File: config.mk
export PLATFORM = ihp-sg13g2
export DESIGN_NAME = pair_triple_run_tracker
export DESIGN_NICKNAME = d
export VERILOG_FILES = /design/src/rtl/pair_triple_pkg.sv /design/src/rtl/pair_triple_sat_counter.sv /design/src/rtl/pair_triple_run_tracker.sv
export SDC_FILE = /design/constraint.sdc
export NUM_CORES = 1
export LEC_CHECK = 0
export BUFFER_PORTS_ARGS = -buffer_cell sg13g2_buf_2
export CELL_PAD_IN_SITES_DETAIL_PLACEMENT = 0
export CELL_PAD_IN_SITES_GLOBAL_PLACEMENT = 2
export CORE_MARGIN = 20
export CORE_UTILIZATION = 37
export DETAILED_ROUTE_END_ITERATION = 10
export PLACE_DENSITY = 0.84
export RECOVER_POWER = 25
export SYNTH_ARGS = -nofsm -noshare
export SYNTH_HDL_FRONTEND = slang
export SYNTH_SLANG_ARGS = --single-unit
export TNS_END_PERCENT = 1
File: constraint.sdc
create_clock -name clk -period 1.5 [get_ports clk]
set_input_delay 0.225 -clock clk [delete_from_list [all_inputs] [get_ports clk]]
set_output_delay 0.225 -clock clk [all_outputs]
set_load 0.005 [all_outputs]
File: src/rtl/pair_triple_pkg.sv
// Shared types and default constants for the pair/triple run tracker.
package pair_triple_pkg;

    // Tracker states: waiting for a detection, inside a run, run at/over threshold
    typedef enum logic [1:0] {
        IDLE  = 2'd0,
        RUN   = 2'd1,
        ALARM = 2'd2
    } state_t;

    localparam int DEF_CNT_W  = 8;
    localparam int DEF_RUN_W  = 4;
    localparam int DEF_THRESH = 3;

endpackage

File: src/rtl/pair_triple_sat_counter.sv
// Saturating up-counter with synchronous clear; used for event and run-length counts.
module pair_triple_sat_counter #(
    parameter int W = 8
) (
    input  logic         clk,
    input  logic         reset,
    input  logic         clr,
    input  logic         inc,
    output logic [W-1:0] count
);

    localparam logic [W-1:0] MAX = '1;

    logic [W-1:0] count_q;
    logic [W-1:0] count_d;

    // Next count: clear wins, otherwise increment until the all-ones ceiling
    always_comb begin
        count_d = count_q;
        if (clr) begin
            count_d = '0;
        end else if (inc && (count_q != MAX)) begin
            count_d = count_q + W'(1);
        end
    end

    // Count register with synchronous reset
    always_ff @(posedge clk) begin
        if (reset) begin
            count_q <= '0;
        end else begin
            count_q <= count_d;
        end
    end

    assign count = count_q;

endmodule

File: src/rtl/pair_triple_run_tracker.sv
// Tracks runs of the 2-of-3 detector output: counts rising edges, measures the
// current high run and raises alarm once the run reaches THRESH.
// Optional build macro PAIR_TRIPLE_RUN_TRACKER_STICKY_ALARM_EN makes alarm
// latch until reset or clear.
module pair_triple_run_tracker
    import pair_triple_pkg::*;
#(
    parameter int CNT_W  = DEF_CNT_W,
    parameter int RUN_W  = DEF_RUN_W,
    parameter int THRESH = DEF_THRESH
) (
    input  logic             clk,
    input  logic             reset,
    input  logic             in_val,
    input  logic             in_det,
    input  logic             clear,
    output logic [CNT_W-1:0] event_count,
    output logic [RUN_W-1:0] run_len,
    output logic             rise,
    output logic             alarm
);

    // A threshold of zero or beyond the run counter's reach could never be met
    generate
        if ((THRESH < 1) || (THRESH > (2 ** RUN_W) - 1)) begin : g_bad_thresh
            $error("pair_triple_run_tracker: THRESH out of range 1..2^RUN_W-1");
        end
    endgenerate

    localparam logic [RUN_W:0] THRESH_V = (RUN_W + 1)'(THRESH);

    state_t           state_q, state_d;
    logic             rise_q, rise_d;
    logic             alarm_q, alarm_d;
    logic             ev_inc;
    logic             run_inc;
    logic             run_clr;
    logic [RUN_W-1:0] run_len_w;
    logic [RUN_W:0]   run_next;

    // Run length after this sample, one bit wider so the threshold compare is exact
    assign run_next = {1'b0, run_len_w} + (RUN_W + 1)'(1);

    // Next-state, counter control and next rise/alarm values
    always_comb begin
        state_d = state_q;
        rise_d  = 1'b0;
        ev_inc  = 1'b0;
        run_inc = 1'b0;
        run_clr = clear;
        if (clear) begin
            state_d = IDLE;
        end else if (in_val) begin
            if (in_det) begin
                run_inc = 1'b1;
                case (state_q)
                    IDLE: begin
                        rise_d  = 1'b1;
                        ev_inc  = 1'b1;
                        state_d = (THRESH == 1) ? ALARM : RUN;
                    end
                    RUN: begin
                        if (run_next == THRESH_V) begin
                            state_d = ALARM;
                        end
                    end
                    ALARM: begin
                        state_d = ALARM;
                    end
                    default: begin
                        state_d = IDLE;
                    end
                endcase
            end else begin
                state_d = IDLE;
                run_clr = 1'b1;
            end
        end
`ifdef PAIR_TRIPLE_RUN_TRACKER_STICKY_ALARM_EN
        alarm_d = clear ? 1'b0 : (alarm_q || (state_d == ALARM));
`else
        alarm_d = (state_d == ALARM);
`endif
    end

    // State, rise and alarm registers with synchronous reset
    always_ff @(posedge clk) begin
        if (reset) begin
            state_q <= IDLE;
            rise_q  <= 1'b0;
            alarm_q <= 1'b0;
        end else begin
            state_q <= state_d;
            rise_q  <= rise_d;
            alarm_q <= alarm_d;
        end
    end

    pair_triple_sat_counter #(.W(CNT_W)) u_event_cnt (
        .clk   (clk),
        .reset (reset),
        .clr   (clear),
        .inc   (ev_inc),
        .count (event_count)
    );

    pair_triple_sat_counter #(.W(RUN_W)) u_run_cnt (
        .clk   (clk),
        .reset (reset),
        .clr   (run_clr),
        .inc   (run_inc),
        .count (run_len_w)
    );

    assign run_len = run_len_w;
    assign rise    = rise_q;
    assign alarm   = alarm_q;

endmodule

After elaboration in Yosys (flattened, before gate mapping)
Index checks and enable logic that the tools add are counted.
{ "classes": {"addsub": 3, "eq_ne": 6, "mux": 15, "n_reduce_logical": 5} }
{ "ops": {"columns": ["op", "count"], "rows": [
  ["2-to-1 mux 1 bit", 10],
  ["adder 8 x 1 -> 8 bit (second input constant)", 1],
  ["2-to-1 mux 2 bit", 4],
  ["!= test 8 bit (second input constant)", 1],
  ["one-hot mux 2 bit (3 select lines)", 1],
  ["adder 4 x 1 -> 5 bit (second input constant)", 1],
  ["== test 5 x 2 -> 1 bit (second input constant)", 1],
  ["adder 4 x 1 -> 4 bit (second input constant)", 1],
  ["== test 2 bit (second input constant)", 2],
  ["!= test 4 bit (second input constant)", 1],
  ["OR reduction 2 bit", 2],
  ["== test 2 x 1 -> 1 bit (second input constant)", 1],
  ["logical AND 1 bit", 2],
  ["zero test 2 bit", 1]
]} }
{ "totals": {"regBits": 16, "inputBits": 5, "out_inout_bits": 14, "word_cells": 34} }

Logic depth before layout (Yosys ltp)
Gate-level depths: netlist of run 1.
{ "logic_depth": {"ltp_word": 8, "depth_mapped": 5, "depth_no_buf": 4} }

Modules after synthesis
From an unflattened synthesis of run 1, not the netlist that was laid out.
{ "unflattened": {"cells_unflattened": 92, "area_unflattened_um2": 1549.5} }
{ "modules_own_cells": {"columns": ["mod", "n_inst", "cells_per_inst", "area_per_inst_um2"], "rows": [
  ["pair_triple_sat_counter at u_event_cnt", 1, 46, 772.9],
  ["pair_triple_run_tracker", 1, 26, 420.9],
  ["pair_triple_sat_counter at u_run_cnt", 1, 20, 355.6]
]} }

Worst setup path before layout of run 1
OpenSTA, ideal clock, no wires.
{ "synth_path": {"path_kind": "reg-to-reg", "from": "register u_event_cnt.count_q[2], in the netlist u_event_cnt.count[2]", "to": "register u_event_cnt.count_q[6], in the netlist u_event_cnt.count[6]", "setup_time_ps": 125, "arrival_time_ps": 817, "t_required_ps": 1375, "slack_ps": 558, "path_stages_with_launch": 5, "path_buffers": 0, "path_cell_list": "dfrbpq_1 > nand4_1 > nor4_2 > and3_1 > nor3_1"} }
{ "synth_via": {"elab_chain_len": 2, "word_cells_on_any_way": 3} }
{ "synth_lines": {"columns": ["item", "line_no", "text"], "rows": [
  ["start: declaration", "pair_triple_sat_counter.sv:14", "logic [W-1:0] count_q;"],
  ["start signal: assignment", "pair_triple_sat_counter.sv:32", "count_q <= count_d;"],
  ["branches (longest 2 deep; another with adder 8 x 1 -> 8 bit)", null, null]
]} }
Several ways; the timed one is not identified.
A chain may end at the register's enable or synchronous reset.

Worst setup path after layout of run 1
Same ends and word-level chain as after synthesis.

==> results.sh, run 1 <==
export IMPL_wl_metal4_um=7
export IMPL_grt_pass1_vias=744
export IMPL_drv_slew=0
export IMPL_synth_cells=98
export IMPL_cts_hold_buffers_added=0
export IMPL_cp_max_fo=6
export IMPL_clk_pin_slew_worst_paths_ns=0.05
export IMPL_die_w_um=104.4
export IMPL_ys_seq_area_share_pct=51.00
export IMPL_period_minus_slack_ns=1.055
export IMPL_avgSynthCellArea_um2=15.68
export IMPL_crit_type="register to register"
export IMPL_routed_wl_mm=2.549
export IMPL_slew_limit_headroom_pct=89.44
export IMPL_gr_usage_all_layers_pct=3.780
export IMPL_rsz0062_at_grt="false"
export IMPL_synth_top_area_share_pct=51.00
export IMPL_ys_types=26
export IMPL_drv_fanout=0
export IMPL_well_tap_count=0
export IMPL_end_kind="register"
export IMPL_wire_per_inst_um=18.74
export IMPL_cts_max_path_buffers=2
export IMPL_fmax_mhz=947.7
export IMPL_period_share_pct=70.35
export IMPL_hold_class="input pin to register"
export IMPL_grt_max_degree=8
export IMPL_dp_hpwl_mm=2.070
export IMPL_wl_metal3_mm=1.195
export IMPL_ant_nets=0
export IMPL_yosys_warnings=1
export IMPL_synth_seq_cells=16
export IMPL_ios=19
export IMPL_startpoint_type="register"
export IMPL_htreeDepth=2
export IMPL_start_util_pct=39.80
export IMPL_final_nets=143
export IMPL_cts_resized_gates=0
export IMPL_die_area_um2=10910
export IMPL_synth_area_leader_cell="dfrbpq_1"
export IMPL_die_height_um=104.4
export IMPL_finish_utilization_pct=47.51
export IMPL_worst_pin_slew_ns=0.2648
export IMPL_finalHoldViolCount=0
export IMPL_final_cell_mix="16 x dfrbpq_1, 16 x tiehi, 16 x buf_2"
export IMPL_cts_tree="built"
export IMPL_peakVddDrop_mv=2.245
export IMPL_topRoutingLayerUsed="Metal4"
export IMPL_worstPathArrival_ns=1.12
export IMPL_antenna_found_initial=0
export IMPL_cts_buffers=5
export IMPL_setup_viol=0
export IMPL_vias_per_cell=5.169
export IMPL_synth_top_cells_by_area="dfrbpq_1 51%, nor2_1 6.1%, nor3_1 5.9%"
export IMPL_fp_row_count=16
export IMPL_first_pass_iters=4
export IMPL_place_congestion=0.4924
export IMPL_clock_sinks=16
export IMPL_port_buffers=18
export IMPL_core_area_um2=3861
export IMPL_power_leakage_nw=126.7
export IMPL_syn_cell_area_um2=1537
export IMPL_grt_overflow=0
export IMPL_cts_setup_buffers=0
export IMPL_clock_skew_final_ns=0.002872
export IMPL_drc=0
export IMPL_drt_initial_drc_count=19
export IMPL_root_buffer="buf_2"
export IMPL_final_layout_size_suffix_gt1_share_pct=13.24
export IMPL_area_growth_pct=19.36
export IMPL_grt_pass1_wl_mm=4.370
export IMPL_wl_metal2_mm=1.346
export IMPL_maxCapViolations=0
export IMPL_tns_ns=0
export IMPL_clock_latency_ns=0.19
export IMPL_vias=703
export IMPL_status="finished clean"
export IMPL_power_per_cell_area_nw_per_um2=415.5
export IMPL_antennaDiodeCount=0
export IMPL_cp_data_required_time_ns=1.57
==> worst max-delay path: stages (launching register included) <==
cell and delay [ns]:
dfrbpq_1 0.24, nand4_1 0.27, nor4_2 0.24, and3_1 0.16, nor3_1 0.03
==> layout make-up <==
cell class	count	area [µm²]
flip-flops and latches	16	783.8
inverters	7	38.10
multi-input cells	72	685.8
fillers	261	2027
clock buffers	5	45.36
tie cells	16	116.1
repair buffers	20	165.1
==> power by group <==
group / internal (mW) / switching [mW] / total, mW
combinational: 0.00858 / 0.0177 / 0.0263
clock: 0.0658 / 0.0911 / 0.157
sequential: 0.578 / 0.00116 / 0.579
total: 0.652 / 0.110 / 0.762
==> layer usage <==
layer   track usage (%)  vias to the layer above
Metal1                -                      409
Metal2            9.190                      292
Metal3            6.296                        2
Metal4                0                        0
Metal5                0                        -
==> logic make-up after synthesis <==
logic type	Yosys count	synth area share, %
mux	1	1.181
simple gates	60	36.48
buf+inv	9	3.896
other cells	1	0.4723
flops	16	51.00
compound gates	11	6.963
==> through the flow <==
stage               instances  hold slack, ns  cell area [µm²]  setup slack, ns  power, mW
CTS                       136          0.1545             1847           0.4199     0.7706
global route              136          0.1443             1834           0.3414     0.7896
finish                    136          0.1647             1834           0.4448     0.7622
floorplan                 113          0.2809             1646           0.5581     0.6046
global placement          131          0.3060             1802           0.3373     0.6141
detailed placement        131          0.3107             1802           0.3445     0.6142
==> sequential cells by signal (all words and copies together), names as in the netlist <==
signal             count
u_run_cnt.count        4
rise                   1
alarm                  1
state_q                2
u_event_cnt.count      8
==> final timing paths <==
path | to | depth (start not counted) | slack (ns) | startpoint
hold / removal | rise | 2 | 0.16 | reset
hold reg to reg | u_event_cnt.count[7] | 2 | 0.32 | u_event_cnt.count[7]
setup / recovery | u_event_cnt.count[6] | 4 | 0.44 | u_event_cnt.count[2]
setup reg to reg | u_event_cnt.count[6] | 4 | 0.44 | u_event_cnt.count[2]
==> synthesized netlist by cell type <==
cell type and instances:
nor4_2 1, nand2_1 8, nand4_1 1, nand3b_1 1
o21ai_1 3, dfrbpq_1 16, nor3_1 10, nor3_2 1
nor2b_1 2, inv_1 7, or3_1 2, nor4_1 3
a221oi_1 1, a22oi_1 1, mux2_1 1, nand2b_1 5
a21oi_1 6, or2_1 3, buf_4 1, nor2_1 13
and4_1 1, tiehi 1, buf_1 1, and3_1 3
nand3_1 3, and2_1 3
(Power assumes the default switching activity.)
==> run 2, diff against run 1 <==
CORE_UTILIZATION = 31   (was 37)
PLACE_DENSITY = 0.75   (was 0.84)
clock period = 0.9 ns   (was 1.5 ns; I/O delays follow)
==> run 2 against run 1 <==
- critical path depth stayed put
- final area is 19% higher
- register-to-register slack worse by 0.44 ns
- non-clock buffer count is 29 higher
- sequential share of layout area is 6.4 points lower
- first-iteration DRC count is 26% higher
- routed wire length is 22% higher
- worst setup slack worse by 0.44 ns
- sequential cell count stayed put
- global-route usage hardly changed
- die area is 12% higher
==> results.sh, run 2 (same netlist as run 1, synthesis figures left out) <==
export IMPL_peakVddDrop_mv=7.475
export IMPL_worstPathArrival_ns=0.96
export IMPL_ff2ff_setup_slack_ns=0.006
export IMPL_crit_type="register to register"
export IMPL_dp_hpwl_mm=2.411
export IMPL_grt_pass1_wl_mm=4.960
export IMPL_min_to="rise"
export IMPL_final_nets=172
export IMPL_power_leakage_nw=151.6
export IMPL_fill_cells=284
export IMPL_clock_skew_final_ns=0.004999
export IMPL_grt_overflow=0
export IMPL_total_power_mw=1.443
export IMPL_die_w_um=110.4
export IMPL_wire_per_inst_um=18.49
export IMPL_slew_limit_headroom_pct=92.65
export IMPL_hold_class="input pin to register"
export IMPL_cpPeakStageDelay_ns=0.24
export IMPL_gr_usage_all_layers_pct=3.749
export IMPL_tns_ns=0
export IMPL_hp_start="reset"
export IMPL_r2r_cells=4
export IMPL_root_buffer="buf_4"
export IMPL_cts_buffers=5
export IMPL_port_buffers=18
export IMPL_start_util_pct=34.13
export IMPL_setup_viol=0
export IMPL_power_per_cell_area_nw_per_um2=660.8
export IMPL_end_kind="register"
export IMPL_core_area_um2=4503
export IMPL_grt_pass1_vias=860
export IMPL_rr_startpoint="u_event_cnt.count[4]"
export IMPL_finalHoldViolCount=0
export IMPL_cts_hold_buffers_added=0
export IMPL_vias_per_cell=4.988
export IMPL_rsz0062_at_grt="true"
export IMPL_cp_data_required_time_ns=0.96
export IMPL_ios=19
export IMPL_clock_sinks=16
export IMPL_antenna_found_initial=0
export IMPL_vias=838
export IMPL_die_height_um=110.4
export IMPL_path_delay_family="simple AND/OR/NAND/NOR gates"
export IMPL_cp_cell_sequence="nand2_1, nor4_2, and3_1, nor3_1"
export IMPL_antennaDiodeCount=0
export IMPL_final_cell_mix="33 x buf_1, 16 x tiehi, 16 x buf_2"
export IMPL_fp_row_count=17
export IMPL_drv_slew=0
export IMPL_largest_reg_flops=8
export IMPL_drv_fanout=0
export IMPL_regToRegEndpoint="u_event_cnt.count[6]"
export IMPL_drc=0
export IMPL_drt_initial_drc_count=24
export IMPL_layout_commonest_cell="buf_1"
export IMPL_status="finished clean"
export IMPL_period_minus_slack_ns=0.8942
export IMPL_ant_nets=0
export IMPL_fmax_mhz=1118
export IMPL_hold_slack_ns=0.07983
export IMPL_grt_max_degree=9
export IMPL_clk_pin_slew_worst_paths_ns=0.04
export IMPL_period_share_pct=99.36
export IMPL_well_tap_count=0
export IMPL_die_area_um2=12190
export IMPL_htreeDepth=2
export IMPL_area_growth_pct=42.15
export IMPL_preCtsSetupSlack_ns=-0.04753
export IMPL_place_congestion=0.4894
export IMPL_worst_pin_slew_ns=0.1843
export IMPL_clock_latency_ns=0.18
export IMPL_routed_wl_mm=3.107
export IMPL_maxCapViolations=0
export IMPL_worst_path_buf_inv=0
export IMPL_final_layout_size_suffix_gt1_share_pct=22.62
export IMPL_cp_max_fo=6
export IMPL_cts_tree="built"
export IMPL_first_pass_iters=4
export IMPL_cts_max_path_buffers=2
export IMPL_cpMaxStageDelayCell="dfrbpq_1"
export IMPL_layout_setup_ws_ns=0.005778
export IMPL_hold_path_depth=2
export IMPL_startpoint_type="register"
-- run 2: cell count changes in the layout (fill, tap and decap cells not counted), sizes merged --
cell and change:
buf +32
-- run 2: metrics by stage --
stage          utilization (%)  cells  cell area, µm²
2_1_floorplan                -    113            1653
3_3_place_gp             44.72    156            2014
3_5_place_dp             44.72    156            2014
4_1_cts                  47.02    164            2117
5_1_grt                  48.51    168            2185
6_report                 48.51    168            2185
-- run 2: per-layer routing --
metal / wire length [µm] / part of all wire (%) / track usage, %
Metal3: 1352 / 44 / 6.149
Metal4: 13 / 0.42 / 0
Metal5: 0 / 0 / 0
Metal2: 1740 / 56 / 9.230
-- run 2: power breakdown --
part | total [mW] | switching (mW) | internal [mW]
Sequential | 0.969 | 0.00162 | 0.967
Clock | 0.414 | 0.173 | 0.241
Combinational | 0.0609 | 0.0365 | 0.0244
-- run 2: how the worst max path moves through the flow --
stage / depth (start not counted) / from / to / slack (ns)
after floorplan: 4 / u_event_cnt.count[0] / u_event_cnt.count[6] / 0.004
after global placement: 6 / u_event_cnt.count[0] / u_event_cnt.count[0] / -0.05
after detailed placement: 6 / clear / u_run_cnt.count[2] / -0.05
after CTS: 5 / u_event_cnt.count[3] / u_event_cnt.count[6] / -0.02
after global routing: 5 / u_event_cnt.count[0] / u_event_cnt.count[4] / -0.06
final: 4 / u_event_cnt.count[4] / u_event_cnt.count[6] / 0.006
-- run 2: final cells by class --
cell class                      count  area (µm²)  area share [%]
Sequential cell                    16       792.9           36.30
Multi-Input combinational cell     72       736.6           33.72
Timing Repair Buffer               49       406.4           18.60
Tie cell                           16       116.1           5.316
Clock buffer                        8       94.35           4.319
Inverter                            7       38.10           1.744
-- run 2: worst reg2reg max path: stages (launching register included) --
cell,delay (ns)
dfrbpq_1,0.24
nand2_1,0.13
nor4_2,0.21
and3_1,0.16
nor3_1,0.03
-- run 2: repair_timing --
item | CTS | global route
gates resized for setup | 2 | 6
cloned | 0 | 0
setup buffers | 0 | 4
pin swaps | 4 | 9
setup endpoints to repair | 5 | 9
